<file path="config.mk">
export PLATFORM = ihp-sg13g2
export DESIGN_NAME = wb_arbiter
export DESIGN_NICKNAME = d
export VERILOG_FILES = /design/src/rtl/wb_pkg.sv /design/src/rtl/wb_fifo.sv /design/src/rtl/wb_arbiter.sv
export SDC_FILE = /design/constraint.sdc
export NUM_CORES = 1
export LEC_CHECK = 0
export ABC_AREA = 1
export BUFFER_PORTS_ARGS = -buffer_cell sg13g2_buf_2
export CORE_ASPECT_RATIO = 0.5
export CORE_MARGIN = 20
export CORE_UTILIZATION = 45
export CTS_CLUSTER_SIZE = 7
export DETAILED_ROUTE_END_ITERATION = 12
export PLACE_DENSITY = 0.78
export SLEW_MARGIN = 25
export SYNTH_ARGS = -nofsm -noshare
export SYNTH_HDL_FRONTEND = slang
export SYNTH_HIERARCHICAL = 1
export SYNTH_SLANG_ARGS = --single-unit
</file>
<file path="constraint.sdc">
create_clock -name clk -period 1.75 [get_ports clk]
set_input_delay 0.35 -clock clk [delete_from_list [all_inputs] [get_ports clk]]
set_output_delay 0.35 -clock clk [all_outputs]
set_load 0.05 [all_outputs]
</file>
<file path="src/rtl/wb_pkg.sv">
// Shared writeback definitions: arbiter state encoding, queued result record,
// and default widths used by both the writeback path and the register file.
package wb_pkg;

    // Register file geometry shared with the register file itself.
    localparam int WB_WIDTH      = 5;
    localparam int WB_DWIDTH     = 32;

    // Default queue depth and fairness bound for the load/multi-cycle path.
    localparam int WB_DEPTH      = 2;
    localparam int WB_STARVE_MAX = 3;

    // Arbiter states: NORMAL lets the ALU win, DRAIN forces one queued write.
    typedef enum logic [0:0] {
        NORMAL = 1'b0,
        DRAIN  = 1'b1
    } wb_state_e;

    // One queued writeback at the default register file geometry.
    typedef struct packed {
        logic [WB_WIDTH-1:0]  rd;
        logic [WB_DWIDTH-1:0] data;
    } wb_entry_t;

endpackage

</file>
<file path="src/rtl/wb_fifo.sv">
// Result queue for variable-latency writebacks: circular storage with wrap-bit
// pointers, occupancy, and a two-port youngest-match forwarding search over all
// live entries.
module wb_fifo
    import wb_pkg::*;
#(
    parameter int WIDTH  = WB_WIDTH,
    parameter int DWIDTH = WB_DWIDTH,
    parameter int DEPTH  = WB_DEPTH
) (
    input  logic                    clk,
    input  logic                    rst_n,
    input  logic                    i_push,
    input  logic [WIDTH-1:0]        i_push_rd,
    input  logic [DWIDTH-1:0]       i_push_data,
    input  logic                    i_pop,
    output logic [WIDTH-1:0]        o_head_rd,
    output logic [DWIDTH-1:0]       o_head_data,
    output logic                    o_empty,
    output logic                    o_full,
    output logic [$clog2(DEPTH):0]  o_count,
    input  logic [WIDTH-1:0]        i_fwd_addr_a,
    input  logic [WIDTH-1:0]        i_fwd_addr_b,
    output logic                    o_fwd_hit_a,
    output logic                    o_fwd_hit_b,
    output logic [DWIDTH-1:0]       o_fwd_data_a,
    output logic [DWIDTH-1:0]       o_fwd_data_b
);

    localparam int AW = $clog2(DEPTH);
    localparam int CW = AW + 1;

    // Storage is plain registers: forwarding needs every entry visible at once.
    logic [WIDTH-1:0]  r_rd_mem   [DEPTH];
    logic [DWIDTH-1:0] r_data_mem [DEPTH];

    // Pointers carry one extra wrap bit so full and empty are distinguishable.
    logic [CW-1:0]     r_wr_ptr;
    logic [CW-1:0]     r_rd_ptr;

    logic [CW-1:0]     w_count;
    logic              w_push_ok;
    logic              w_pop_ok;
    logic [DEPTH-1:0]  w_slot_valid;
    logic [WIDTH-1:0]  w_fwd_addr [2];

    assign w_count   = r_wr_ptr - r_rd_ptr;
    assign o_count   = w_count;
    assign o_empty   = (r_wr_ptr == r_rd_ptr);
    assign o_full    = (w_count == CW'(DEPTH));

    // Guard both sides so a misbehaving caller cannot corrupt the pointers.
    assign w_push_ok = i_push && !o_full;
    assign w_pop_ok  = i_pop && !o_empty;

    assign o_head_rd   = r_rd_mem[r_rd_ptr[AW-1:0]];
    assign o_head_data = r_data_mem[r_rd_ptr[AW-1:0]];

    // Advance write/read pointers on accepted push/pop; reset empties the queue.
    always_ff @(posedge clk or negedge rst_n) begin
        if (!rst_n) begin
            r_wr_ptr <= '0;
            r_rd_ptr <= '0;
        end else begin
            if (w_push_ok) begin
                r_wr_ptr <= r_wr_ptr + CW'(1);
            end
            if (w_pop_ok) begin
                r_rd_ptr <= r_rd_ptr + CW'(1);
            end
        end
    end

    // Write the pushed record into the slot addressed by the write pointer.
    always_ff @(posedge clk) begin
        if (w_push_ok) begin
            r_rd_mem[r_wr_ptr[AW-1:0]]   <= i_push_rd;
            r_data_mem[r_wr_ptr[AW-1:0]] <= i_push_data;
        end
    end

    // A slot is live when its age behind the head is below the occupancy.
    genvar gi;
    generate
        for (gi = 0; gi < DEPTH; gi++) begin : g_slot
            logic [AW-1:0] w_age;
            assign w_age            = AW'(gi) - r_rd_ptr[AW-1:0];
            assign w_slot_valid[gi] = ({1'b0, w_age} < w_count);
        end
    endgenerate

    assign w_fwd_addr[0] = i_fwd_addr_a;
    assign w_fwd_addr[1] = i_fwd_addr_b;

    generate
        for (gi = 0; gi < 2; gi++) begin : g_fwd
            logic              w_hit;
            logic [DWIDTH-1:0] w_data;
            logic [AW-1:0]     w_idx;

            // Walk entries oldest to youngest so the last match seen is the youngest.
            always_comb begin
                w_hit  = 1'b0;
                w_data = '0;
                w_idx  = '0;
                for (int k = 0; k < DEPTH; k++) begin
                    w_idx = r_rd_ptr[AW-1:0] + AW'(k);
                    if (w_slot_valid[w_idx] && (w_fwd_addr[gi] != '0) &&
                        (r_rd_mem[w_idx] == w_fwd_addr[gi])) begin
                        w_hit  = 1'b1;
                        w_data = r_data_mem[w_idx];
                    end
                end
            end
        end
    endgenerate

    assign o_fwd_hit_a  = g_fwd[0].w_hit;
    assign o_fwd_data_a = g_fwd[0].w_data;
    assign o_fwd_hit_b  = g_fwd[1].w_hit;
    assign o_fwd_data_b = g_fwd[1].w_data;

endmodule

</file>
<file path="src/rtl/wb_arbiter.sv">
// Writeback arbiter: merges single-cycle ALU results with queued load/multi-cycle
// results onto the register file's single write port. The ALU normally wins; a
// bounded starvation counter forces a one-cycle DRAIN so the queue always moves.
module wb_arbiter
    import wb_pkg::*;
#(
    parameter int WIDTH      = WB_WIDTH,
    parameter int DWIDTH     = WB_DWIDTH,
    parameter int DEPTH      = WB_DEPTH,
    parameter int STARVE_MAX = WB_STARVE_MAX
) (
    input  logic                    clk,
    input  logic                    rst_n,
    input  logic                    alu_valid,
    input  logic [WIDTH-1:0]        alu_rd,
    input  logic [DWIDTH-1:0]       alu_data,
    output logic                    alu_stall,
    input  logic                    lsu_valid,
    output logic                    lsu_ready,
    input  logic [WIDTH-1:0]        lsu_rd,
    input  logic [DWIDTH-1:0]       lsu_data,
    output logic                    RegWEn,
    output logic [WIDTH-1:0]        AddrD,
    output logic [DWIDTH-1:0]       DataD,
    input  logic [WIDTH-1:0]        fwd_addr_a,
    input  logic [WIDTH-1:0]        fwd_addr_b,
    output logic                    fwd_hit_a,
    output logic                    fwd_hit_b,
    output logic [DWIDTH-1:0]       fwd_data_a,
    output logic [DWIDTH-1:0]       fwd_data_b,
    output logic [$clog2(DEPTH):0]  pending
);

    localparam int CW = $clog2(DEPTH) + 1;
    localparam int SW = (STARVE_MAX < 1) ? 1 : $clog2(STARVE_MAX + 1);

    wb_state_e          r_state;
    logic [SW-1:0]      r_starve_cnt;
    logic               r_alu_stall;
    logic               r_wen;
    logic [WIDTH-1:0]   r_addr;
    logic [DWIDTH-1:0]  r_data;

    logic               w_empty;
    logic               w_full;
    logic [CW-1:0]      w_count;
    logic [WIDTH-1:0]   w_head_rd;
    logic [DWIDTH-1:0]  w_head_data;
    logic               w_push;
    logic               w_pop;
    logic               w_alu_req;
    logic               w_sel_alu;
    logic               w_starve_limit;

    // Ready comes from registered occupancy only, never from this cycle's pop.
    assign lsu_ready = !w_full;

    // Zero-destination transfers handshake normally but are dropped here.
    assign w_push    = lsu_valid && lsu_ready && (lsu_rd != '0);

    // The ALU counts as a requester only with a real destination and no stall.
    assign w_alu_req = alu_valid && (alu_rd != '0) && !r_alu_stall;

    // One more ALU win over a waiting queue reaches the starvation bound.
    assign w_starve_limit = (r_starve_cnt == SW'(STARVE_MAX - 1));

    wb_fifo #(
        .WIDTH  (WIDTH),
        .DWIDTH (DWIDTH),
        .DEPTH  (DEPTH)
    ) u_fifo (
        .clk          (clk),
        .rst_n        (rst_n),
        .i_push       (w_push),
        .i_push_rd    (lsu_rd),
        .i_push_data  (lsu_data),
        .i_pop        (w_pop),
        .o_head_rd    (w_head_rd),
        .o_head_data  (w_head_data),
        .o_empty      (w_empty),
        .o_full       (w_full),
        .o_count      (w_count),
        .i_fwd_addr_a (fwd_addr_a),
        .i_fwd_addr_b (fwd_addr_b),
        .o_fwd_hit_a  (fwd_hit_a),
        .o_fwd_hit_b  (fwd_hit_b),
        .o_fwd_data_a (fwd_data_a),
        .o_fwd_data_b (fwd_data_b)
    );

    // Pick this cycle's writer: DRAIN forces the queue head, else ALU then queue.
    always_comb begin
        w_sel_alu = 1'b0;
        w_pop     = 1'b0;
        if (r_state == DRAIN) begin
            w_pop = !w_empty;
        end else if (w_alu_req) begin
            w_sel_alu = 1'b1;
        end else begin
            w_pop = !w_empty;
        end
    end

    // Arbitration FSM with registered write port, stall flag and starvation count.
    always_ff @(posedge clk or negedge rst_n) begin
        if (!rst_n) begin
            r_state      <= NORMAL;
            r_starve_cnt <= '0;
            r_alu_stall  <= 1'b0;
            r_wen        <= 1'b0;
            r_addr       <= '0;
            r_data       <= '0;
        end else begin
            case (r_state)
                NORMAL: begin
                    if (w_sel_alu) begin
                        r_wen  <= 1'b1;
                        r_addr <= alu_rd;
                        r_data <= alu_data;
                        // Only count wins that actually kept a queued result waiting.
                        if (!w_empty) begin
                            r_starve_cnt <= r_starve_cnt + SW'(1);
                            if (w_starve_limit) begin
                                r_state     <= DRAIN;
                                r_alu_stall <= 1'b1;
                            end
                        end
                    end else if (w_pop) begin
                        r_wen        <= 1'b1;
                        r_addr       <= w_head_rd;
                        r_data       <= w_head_data;
                        r_starve_cnt <= '0;
                    end else begin
                        r_wen <= 1'b0;
                    end
                end
                DRAIN: begin
                    // Exactly one forced queue write, then the ALU may compete again.
                    r_state      <= NORMAL;
                    r_alu_stall  <= 1'b0;
                    r_starve_cnt <= '0;
                    if (w_pop) begin
                        r_wen  <= 1'b1;
                        r_addr <= w_head_rd;
                        r_data <= w_head_data;
                    end else begin
                        r_wen <= 1'b0;
                    end
                end
                default: begin
                    r_state     <= NORMAL;
                    r_alu_stall <= 1'b0;
                    r_wen       <= 1'b0;
                end
            endcase
        end
    end

    assign alu_stall = r_alu_stall;
    assign RegWEn    = r_wen;
    assign AddrD     = r_addr;
    assign DataD     = r_data;
    assign pending   = w_count;

endmodule

</file>
======== Word level (Yosys, flattened, before mapping) ========
Memory sizes are Yosys's and may differ from the RTL's.
Index checks and enable logic that the tools add are counted.
storage, ports and cells
  flip-flop bits (word level) ............. 46
  latch bits .............................. 0
  memory bits (writable) .................. 74
  bits in read-only memories .............. 0
  input port bits ......................... 88
  output and inout port bits .............. 108
  logic and storage cells ................. 96
  memories kept ........................... 2
cells by class
  $add $sub $neg .......................... 7
  multipliers ............................. 0
  divide/modulo/power cells ............... 0
  $lt $le $gt $ge ......................... 4
  eq/ne operators ......................... 12
  shift operators ......................... 0
  muxes and demuxes ....................... 39
  bitwise gates (word level) .............. 1
  reduce and logical (&&, ||, !) cells .... 23
memories
  memory             words  width  read ports  clocked after memory_dff  wr ports  RTL line       source
  u_fifo.r_data_mem  2      32     2           0                         1         wb_fifo.sv:35  logic [DWIDTH-1:0] r_data_mem [DEPTH];
  u_fifo.r_rd_mem    2      5      2           0                         1         wb_fifo.sv:34  logic [WIDTH-1:0] r_rd_mem [DEPTH];
operators with widths
  kind                                                                      count
  32-bit two-way mux                                                        6
  32-bit case mux with 2 select lines                                       1
  1-bit two-way mux                                                         22
  5-bit equality test                                                       4
  5-bit nonzero test                                                        4
  1-bit logical AND                                                         14
  5-bit two-way mux                                                         2
  5-bit case mux with 2 select lines                                        1
  2-bit by 1-bit adder with 2-bit output (second input constant)            3
  2-bit two-way mux                                                         3
  2-bit inequality test (second input constant)                             3
  1-bit case mux with 2 select lines                                        3
  2-bit equality test (second input constant)                               2
  1-bit by 2-bit < comparator with 1-bit output                             2
  1-bit by 2-bit < comparator with 1-bit output (second input constant)     2
  2-bit case mux with 2 select lines                                        1
  1-bit logical NOT                                                         3
  3-bit by 2-bit inequality test with 1-bit output (second input constant)  1
  3-bit inequality test (second input constant)                             1
  3-bit AND reduction                                                       1
  2-bit equality test                                                       1
  2-bit AND reduction                                                       1
  1-bit subtractor (first input constant)                                   2
  2-bit subtractor                                                          1
  other kinds (2)                                                           2

======== Depth between registers and ports, before layout ========
Gate-level depths: netlist of run 1.
  depth after elaboration ................. 8
  mapped depth ............................ 15
  gate-level depth less buffers ........... 11

======== Cells and area by module ========
The synthesis of run 1 kept the hierarchy.
by module, submodules not included
  module      instances  cells an instance  area an instance (um^2)  seq. area each (um^2)
  wb_fifo     1          815                9921.1                   3821.1
  wb_arbiter  1          292                4465.2                   2057.5

======== Least setup slack after synthesis of run 1 ========
Ideal clock, no wire load.
  kind .................................... flip-flop to output port
  start point ............................. reg u_fifo.r_rd_ptr[0]
  end point ............................... out fwd_data_b[26]
  arrival time ............................ 1.562 ns
  required time ........................... 1.400 ns
  setup slack ............................. -0.162 ns
  cell stages (with the launch flop) ...... 12
  buffers on the path ..................... 4
  cell sequence ........................... dfrbpq_1 -> buf_8 -> inv_4 -> buf_8 -> nor2_2 -> xnor2_1 -> nor2b_1 -> buf_2 -> nand2_2 -> buf_4 -> nand3_1 -> nand2_1
on the way
  word-level cells in the longest chain between the ends .. 8
  elaborated cells between the ends (all ways) .. 20
RTL lines
  what                                                  RTL line          source
  start: declaration                                    wb_fifo.sv:39     logic [CW-1:0] r_rd_ptr;
  start signal: assignment                              wb_fifo.sv:69     r_rd_ptr <= r_rd_ptr + CW'(1);
  2-bit subtractor (*)                                  wb_fifo.sv:47     assign w_count = r_wr_ptr - r_rd_ptr;
  via pending[1]                                        wb_arbiter.sv:31  output logic [$clog2(DEPTH):0] pending
  1-bit by 2-bit < comparator with 1-bit output         wb_fifo.sv:88     assign w_slot_valid[gi] = ({1'b0, w_age} < w_count);
  1-bit two-way mux (not written as such) (2 in a row)  wb_fifo.sv:108    if (w_slot_valid[w_idx] && (w_fwd_addr[gi] != '0) &&
  1-bit logical AND (2 in a row)                        wb_fifo.sv:108
  32-bit two-way mux                                    wb_fifo.sv:108
  32-bit two-way mux (*)                                wb_fifo.sv:108
  end: declaration                                      wb_arbiter.sv:30  output logic [DWIDTH-1:0] fwd_data_b,
The timed path passes the listed nets; every way through them passes the cells marked *. The select of a mux whose other input is x is not followed.

======== Worst setup path in the final report of run 1 ========
  start point ............................. reg u_fifo.r_rd_ptr[0]
  end point ............................... out fwd_data_a[24]
on the way
  word-level cells in the longest chain between the ends .. 8
  elaborated cells between the ends (all ways) .. 20
RTL lines
  what                                                  RTL line                      source
  2-bit subtractor or 1-bit subtractor (tied branches)  wb_fifo.sv:47, wb_fifo.sv:87
  1-bit by 2-bit < comparator with 1-bit output         wb_fifo.sv:88
  1-bit two-way mux (not written as such) (2 in a row)  wb_fifo.sv:108
  1-bit logical AND (2 in a row)                        wb_fifo.sv:108
  32-bit two-way mux                                    wb_fifo.sv:108
  32-bit two-way mux (*)                                wb_fifo.sv:108
  end: declaration                                      wb_arbiter.sv:29              output logic [DWIDTH-1:0] fwd_data_a,
Every way passes the cells marked *; elsewhere a longest branch is shown, timed or not. The select of a mux whose other input is x is not followed.

==> results of run 1 <==
worst max-delay path by stage:
stage                       startpoint              to  slack, ns  cells past startpoint
finish              u_fifo/r_rd_ptr[0]  fwd_data_a[24]      -0.42                     14
global route        u_fifo/r_rd_ptr[0]   fwd_data_a[8]      -0.52                     12
CTS                 u_fifo/r_rd_ptr[0]  fwd_data_b[13]      -0.33                     12
detailed placement  u_fifo/r_rd_ptr[0]   fwd_data_a[7]      -0.17                     13
global placement    u_fifo/r_rd_ptr[0]   fwd_data_a[7]      -0.15                     13
floorplan           u_fifo/r_rd_ptr[0]  fwd_data_a[10]      -0.07                     11
kinds of logic (layout without fill, tap and decap cells):
| logic type | Yosys count | count (layout) | synth area share (%) |
|---|---|---|---|
| AO/OA/AOI/OAI | 145 | 145 | 9.144 |
| XOR/XNOR | 16 | 16 | 1.614 |
| other | 1 | 74 | 0.05045 |
| buffers and inverters | 201 | 591 | 12.27 |
| flip-flops | 120 | 120 | 40.86 |
| AND/OR/NAND/NOR | 624 | 624 | 36.06 |
registers in the layout (all words and copies together), names as in the netlist:
| signal | count |
|---|---|
| u_fifo/r_wr_ptr | 2 |
| alu_stall | 1 |
| u_fifo/r_rd_mem | 10 |
| u_fifo/r_rd_ptr | 2 |
| r_starve_cnt | 2 |
| DataD | 32 |
| u_fifo/r_data_mem | 64 |
| r_state | 1 |
| RegWEn | 1 |
| AddrD | 5 |
per-layer routing:
| metal | up-vias | global-route usage, % | wire, µm |
|---|---|---|---|
| Metal1 | 4510 | - | - |
| Metal2 | 4576 | 33.12 | 25430 |
| Metal3 | 837 | 14.59 | 16230 |
| Metal4 | 9 | 1.451 | 5841 |
| Metal5 | - | 0 | 30 |
cells in the mapped netlist:
cell      count  area share (%)
xor2_1        3            0.30
buf_1        30             1.5
inv_1       115             4.4
nand2_1     269              14
buf_16        4             1.3
buf_8        14             2.3
tiehi         1           0.050
nor2_1       52             2.6
nor2_2        4            0.30
nand3b_1     25             2.2
buf_4        10             1.0
inv_8         1            0.13
nand2b_1     30             1.9
inv_4         1           0.076
nor3_1        3            0.19
nand3_1     207              13
nor2b_1      29             1.8
xnor2_1      13             1.3
a21oi_1      35             2.2
buf_2        26             1.6
nor2b_2       1           0.088
o21ai_1     110             6.9
dfrbpq_1    120              41
nand2_2       4            0.30
critical path: cells and delay by family, from the launching register on:
kind,cells,cell delay [ns]
buffers and inverters,6,0.54
flip-flops,1,0.24
AND/OR/NAND/NOR,8,0.67
cell usage in the layout, fill, tap and decap left out:
cell type    n
dfrbpq_2     1
nor2b_1     26
xnor2_1     13
nand3_1    207
nand2_2     92
a21oi_2     10
nand2b_1    28
buf_8      140
nand2b_2     2
nor2b_2      4
nand2_1    181
buf_2      160
nor3_1       2
buf_16      27
tiehi       74
dfrbpq_1   119
inv_1      123
nor2_1      48
inv_8        2
buf_1      124
nand3b_1    25
xor2_1       3
nor2_2       8
a21oi_1     25
nor3_2       1
o21ai_1    110
buf_4       15
metrics by stage:
step	worst slack (ns)	utilization, %	power [mW]
2_1_floorplan	-0.06813	-	11.51
3_3_place_gp	-0.1527	58.38	14.15
3_5_place_dp	-0.1673	58.38	14.40
4_1_cts	-0.3350	68.89	19.21
5_1_grt	-0.5200	69.98	20.94
6_report	-0.4198	69.98	20.08
final cells by class:
type	count	area share, %
Clock inverter	8	0.2038
Inverter	117	3.099
Multi-Input combinational cell	785	33.47
Clock buffer	49	7.038
Sequential cell	120	27.52
Timing Repair Buffer	417	26.17
Tie cell	74	2.513
what timing repair did:
item / CTS / global route
setup buffers: 23 / 5
endpoints found under the setup margin: 73 / 123
cloned: 0 / 0
pin swaps: 82 / 45
resized for setup: 208 / 39
power by group through the flow:
stage               logic, mW  registers (mW)  clock network, mW
finish                   9.90            6.28               3.89
global route             10.6            6.35               4.03
CTS                      9.12            6.23               3.86
detailed placement       8.18            6.22                  0
global placement         7.98            6.17                  0
floorplan                4.77            6.74                  0
==> summary.txt, run 1 <==
crit-path cells = inv_8 -> buf_2 -> nand2_2 -> nand2_2 -> nand2_1 -> nand2_1 -> nand2_1 -> nor2_2 -> buf_8 -> buf_8 -> buf_1 -> nand3_1 -> nand2_2 -> buf_8
fillers = 1281
Root Buffer = buf_8
# diodes = 0
CTS tree = built
Initial DRC Count = 1079
RR Startpoint = u_fifo/r_rd_ptr[0]
clock skew = 0.007700 ns
Std-Cell Core Area = 30540 µm²
Tapcells = 0
post-synthesis cell area = 14390 µm²
Initial Utilization = 47.11%
peak supply drop = 12.15 mV
Num CTS Buffers = 49
share of layout cells above drive strength 1 = 29.43%
RSZ-0062 raised after global routing = yes
Worst Hold Class = input pin to flop
Setup violations, final = 79
worst slew pin tran = 0.2881 ns
clock transition at the registers of the reported paths = 0.03 ns
f_max = 460.9 MHz
Final min period = 2.170 ns
Netlist cell types = 24
Fin Setup TNS = -23.74 ns
worst hold slack = 0.1795 ns
vias in the first global route = 8993
Seq/Total Area, Yosys = 40.86%
final instance area = 21370 µm²
pin count of the biggest net entering global routing = 17
post-synthesis sequential element count = 120
LEAKAGE = 823.5 nW
DP HPWL = 31.05 mm
placed cells = 1485
Die Ht = 166.4 µm
crit path DAT = 1.82 ns
slew margin rel. = 88.51%
Reg2Reg Setup Slack = -0.08 ns
die area = 48740 µm²
DRC viols = 0
initial antenna violation count = 0
Worst setup SP type = flop
global-route wire length before repair = 66.62 mm
Placed Instance Area = 17830 µm²
clock group share of total power = 19.4%
Mapped Cells = 1107
hold buffer count at CTS = 0
Logic pwr share = 49.3%
DR pass1 iterations = 5
All-Layer GR Usage = 11.75%
CP Data Required Time = 1.40 ns
Finished Layout Cells = 1570
final worst-path setup slack = -0.4198 ns
Slew Limit Fails = 0
critical path's slowest cell = dfrbpq_2
switching power of the nets = 7.717 mW
Max-cap violations = 0
Worst Hold Path Cells = 3
Vias = 9932
switching share of power = 38.44%
CP max stage delay = 0.24 ns
clock sink total = 120
hold_sp = lsu_data[10]
status = complete, but fails checks
crit share post-route = 124.0%
RePlAce Congestion = 0.4883
final hold vios = 0
CP Class = flop to output pin
vias per inst = 6.326
Net count, final = 1652
area of the multi-input gates = 7152 µm²
sequential share of power = 31.3%
failing checks = max-fanout violations, negative setup slack
drt total wl = 47.53 mm
GR Overflow Total = 0
cells on worst reg2reg path = 16
Worst setup EP type = output pin
Synth-to-Final Area Change = 48.56%
CTS max path bufs = 3
Final ANT Viol Nets = 0
port buffer count = 195
synth warn = 4
syn_area_per_cell = 13.00 µm²
drt wl/cell = 30.27 µm
Cell Rows = 32
Die Wd = 292.9 µm
hold worst-path end = u_fifo/r_data_mem[0][10]
H-tree levels = 5
Skew-Pair Late Insertion Delay = 0.37 ns
IO Pins = 196
pins over their fanout limit = 1
PwrDens = 939.4 nW/µm²
internal power = 12.36 mW
Storage cell area = 5880 µm²
Critical Path Fanout Max = 8
RR Endpoint = u_fifo/r_data_mem[1][3]
(Power assumes the default switching activity.)
==> inputs of run 2 (changes only) <==
==> constraint.sdc (replaced) <==
create_clock -name clk -period 2.7 [get_ports clk]
set_input_delay 0.54 -clock clk [delete_from_list [all_inputs] [get_ports clk]]
set_output_delay 0.54 -clock clk [all_outputs]
set_load 0.005 [all_outputs]
==> summary.txt, run 2 (synthesis results as in run 1) <==
# diodes = 0
hold worst-path end = alu_stall
peak supply drop = 17.19 mV
RR Startpoint = u_fifo/r_rd_ptr[0]
f_max = 392.0 MHz
Initial Utilization = 47.11%
drt total wl = 37.18 mm
DRC viols = 0
total power = 10.55 mW
Skew-Pair Late Insertion Delay = 0.36 ns
Worst setup SP type = flop
port buffer count = 195
Slew Limit Fails = 0
Setup violations, final = 0
failing checks = max-fanout violations
Synth-to-Final Area Change = 25.92%
Vias = 8358
CP Data Required Time = 2.16 ns
initial antenna violation count = 0
pins over their fanout limit = 1
GR Util Metal4 = 0.5453%
clock sink total = 120
vias per inst = 5.659
share of layout cells above drive strength 1 = 18.28%
Cell Rows = 32
H-tree levels = 5
All-Layer GR Usage = 9.910%
Die Wd = 292.9 µm
die area = 48740 µm²
DP HPWL = 29.95 mm
grt Metal3 use = 13.27%
Max-cap violations = 0
area of the multi-input gates = 6742 µm²
commonest cells after routing, fill and taps aside = 267 x nand2_1, 207 x nand3_1, 204 x buf_2
status = complete, but fails checks
PwrDens = 582.6 nW/µm²
LEAKAGE = 895.8 nW
Fin Setup TNS = 0 ns
global-route wire length before repair = 57.32 mm
Root Buffer = buf_8
Worst setup EP type = output pin
CTS tree = built
Std-Cell Core Area = 30540 µm²
drt wl/cell = 25.17 µm
slew margin rel. = 85.31%
number of flip-flops in the largest register = 64
hold_sp = r_state
Reg2Reg Setup Slack = 0.83 ns
vias in the first global route = 8340
Worst Hold Class = flop to flop
CTS max path bufs = 3
Storage cell area = 5880 µm²
Final min period = 2.551 ns
RePlAce Congestion = 0.4957
cells on worst reg2reg path = 14
clock transition at the registers of the reported paths = 0.02 ns
IO Pins = 196
final hold vios = 0
Initial DRC Count = 535
Metal2 Use GR = 27.41%
DR pass1 iterations = 4
worst slew pin tran = 0.3682 ns
commonest non-fill, non-tap cell in the layout = nand2_1
Final ANT Viol Nets = 0
GR Overflow Total = 0
gr busiest metal = Metal2
RSZ-0062 raised after global routing = no
Tapcells = 0
Net count, final = 1559
RR Endpoint = u_fifo/r_data_mem[1][12]
crit path DAT = 2.01 ns
crit share post-route = 94.48%
Worst Hold Path Cells = 1
fillers = 1666
pin count of the biggest net entering global routing = 17
CP Class = flop to output pin
Critical Path Fanout Max = 8
Num CTS Buffers = 49
clock skew = 0.006178 ns
Die Ht = 166.4 µm
[run 2: changes by cell type in the layout (fill, tap and decap cells not counted), sizes merged]
cell | before | now
buf | 466 | 373
[run 2: layout make-up]
type	instances	share of cell area (%)
multi-input combinational	785	37.22
timing repair buffer	324	15.19
clock buffer	49	8.303
sequential	120	32.46
inverter	117	3.616
clock inverter	8	0.2404
tie	74	2.965
[run 2: critical path: stages, from the launching register on]
cell	delay, ns
dfrbpq_2	0.24
buf_1	0.17
buf_1	0.18
buf_1	0.23
buf_1	0.21
nor2_1	0.08
a21oi_1	0.22
nand3_1	0.13
nand2_1	0.08
buf_2	0.10
[run 2: worst max path at each step]
stage / start / to / slack (ns) / cells past startpoint
6_report: u_fifo/r_rd_ptr[0] / fwd_data_b[31] / 0.15 / 9
5_1_grt: u_fifo/r_rd_ptr[0] / fwd_data_a[2] / 0.007 / 14
3_3_place_gp: fwd_addr_a[4] / fwd_data_a[17] / 0.38 / 12
2_1_floorplan: fwd_addr_b[0] / fwd_data_b[11] / 0.95 / 10
4_1_cts: u_fifo/r_rd_ptr[0] / fwd_data_a[16] / 0.02 / 12
3_5_place_dp: fwd_addr_a[4] / fwd_data_a[13] / 0.35 / 12
[run 2: power breakdown]
group	internal [mW]	switching [mW]
clock network	1.76	0.725
registers	3.68	0.356
logic	1.55	2.48
[run 2: repair_timing]
item / 4_1_cts / 5_1_grt
hold buffers: 0 / 0
gates resized for setup: 0 / 7
setup buffers: 0 / 0
endpoints found under the setup margin: 0 / 54
[run 2: routing by layer]
| metal | vias to the layer above | wire (µm) |
|---|---|---|
| Metal5 | - | 48 |
| Metal4 | 5 | 1938 |
| Metal3 | 299 | 13540 |
| Metal2 | 3745 | 21660 |
| Metal1 | 4309 | - |
[run 2: metrics by stage]
step	util, %	std cells	setup WS (ns)	cell area [µm²]	hold WS [ns]
floorplan	-	1180	0.9510	14920	0.2625
global placement	54.18	1420	0.3833	16550	0.2790
detailed placement	54.18	1420	0.3496	16550	0.2816
CTS	59.25	1477	0.01533	18100	0.2857
global route	59.32	1477	0.007212	18120	0.3028
finish	59.32	1477	0.1490	18120	0.2857
==> inputs of run 3 (changes only) <==
--- a/config.mk
+++ b/config.mk
@@ -6,12 +6,14 @@
 export NUM_CORES = 1
 export LEC_CHECK = 0
 export ABC_AREA = 1
-export BUFFER_PORTS_ARGS = -buffer_cell sg13g2_buf_2
+export BUFFER_PORTS_ARGS = -buffer_cell sg13g2_buf_4
 export CORE_ASPECT_RATIO = 0.5
 export CORE_MARGIN = 20
 export CORE_UTILIZATION = 45
 export CTS_CLUSTER_SIZE = 7
 export DETAILED_ROUTE_END_ITERATION = 12
+export GPL_ROUTABILITY_DRIVEN = 0
+export MAX_ROUTING_LAYER = Metal4
 export PLACE_DENSITY = 0.78
 export SLEW_MARGIN = 25
 export SYNTH_ARGS = -nofsm -noshare
==> summary.txt, run 3 (synthesis results as in run 1) <==
Worst path top cell family by delay = buffers and inverters
RR Endpoint = u_fifo/r_data_mem[1][13]
Vias = 8574
Num CTS Buffers = 49
global-route wire length before repair = 57.79 mm
Finished Layout Cells = 1485
CP Class = flop to output pin
Die Wd = 292.9 µm
commonest non-fill, non-tap cell in the layout = nand2_1
clock sink total = 120
final hold vios = 0
total power = 10.82 mW
DR pass1 iterations = 4
Setup violations, final = 0
IO Pins = 196
DRC viols = 0
failing checks = max-fanout violations
LEAKAGE = 848.7 nW
status = complete, but fails checks
vias per inst = 5.774
Final ANT Viol Nets = 0
# diodes = 0
Root Buffer = buf_8
number of flip-flops in the largest register = 64
Reg2Reg Setup Slack = 0.71 ns
WP buf/inv = 3
final instance area = 19250 µm²
f_max = 387.6 MHz
drt wl/cell = 25.44 µm
CP max stage delay = 0.26 ns
share of layout cells above drive strength 1 = 18.92%
Final min period = 2.580 ns
crit-path cells = xnor2_1 -> xnor2_1 -> nor2b_1 -> buf_1 -> buf_1 -> nand3_1 -> nand2_1 -> buf_4
clock transition at the registers of the reported paths = 0.02 ns
Worst setup SP type = flop
H-tree levels = 5
Std-Cell Core Area = 30540 µm²
Worst Hold Path Cells = 1
hold buffer count at CTS = 0
Die Ht = 166.4 µm
Worst Setup Slack post-DPL = 0.3104 ns
crit share post-route = 95.56%
Worst Hold Class = flop to flop
cells on worst reg2reg path = 15
hold worst-path end = u_fifo/r_wr_ptr[1]
slew margin rel. = 80.43%
commonest cells after routing, fill and taps aside = 266 x nand2_1, 207 x nand3_1, 199 x buf_4
worst hold slack = 0.2871 ns
Worst setup EP type = output pin
PwrDens = 562.2 nW/µm²
hold_sp = u_fifo/r_wr_ptr[1]
GR Overflow Total = 0
RSZ-0062 raised after global routing = yes
Placed Instance Area = 17550 µm²
vias in the first global route = 8359
Synth-to-Final Area Change = 33.84%
DP HPWL = 30.42 mm
placed cells = 1416
Initial Utilization = 47.11%
pins over their fanout limit = 1
CTS max path bufs = 3
final worst-path setup slack = 0.1199 ns
Slew Limit Fails = 0
Tapcells = 0
Net count, final = 1567
critical path's slowest cell = nor2b_1
peak supply drop = 11.34 mV
Max-cap violations = 0
Initial DRC Count = 474
port buffer count = 195
RR Startpoint = u_fifo/r_rd_ptr[0]
CTS tree = built
crit path DAT = 2.04 ns
All-Layer GR Usage = 13.78%
pin count of the biggest net entering global routing = 17
Skew-Pair Late Insertion Delay = 0.36 ns
worst slew pin tran = 0.4908 ns
initial antenna violation count = 0
Critical Path Fanout Max = 7
Worst Setup SP = u_fifo/r_rd_ptr[1]
Cell Rows = 32
die area = 48740 µm²
clock skew = 0.005276 ns
drt total wl = 37.77 mm
CP Data Required Time = 2.16 ns
[run 3: report_power, final]
group	total (mW)	switching [mW]	internal (mW)
clock network	2.48	0.721	1.76
registers	4.02	0.346	3.68
logic	4.32	2.54	1.77
[run 3: metrics by stage]
stage	utilization [%]	TNS (ns)
after global routing	63.05	-0.09193
final	63.05	0
after detailed placement	57.46	0
after CTS	62.73	0
after floorplan	-	0
after global placement	57.46	0
[run 3: layout make-up]
class                   instances  area, µm²
inverters                     117      655.0
multi-input cells             785       6750
tie cells                      74      537.1
fillers                      1627      11290
repair buffers                332       3886
flip-flops and latches        120       5879
clock buffers                  49       1504
clock inverters                 8      43.55
[run 3: worst max path at each step]
stage / to / slack, ns / cells past startpoint
finish: fwd_data_b[0] / 0.12 / 8
CTS: fwd_data_a[8] / 0.01 / 12
detailed placement: fwd_data_a[5] / 0.31 / 12
floorplan: fwd_data_b[11] / 0.95 / 10
global placement: fwd_data_a[10] / 0.39 / 12
global route: fwd_data_b[11] / -0.03 / 10
[run 3: per-layer routing]
metal   wire, µm  GRT usage (%)  vias up
Metal5         0              -        -
Metal4      2128         0.1583        0
Metal3     14070          13.74      368
Metal2     21570          27.47     3871
Metal1         -              -     4335
[run 3: repair_timing]
item                                    4_1_cts  5_1_grt
endpoints found under the setup margin       41       59
gates resized for setup                       4       21
pin swaps                                     3        1
setup buffers                                 6        6
cloned                                        0        0
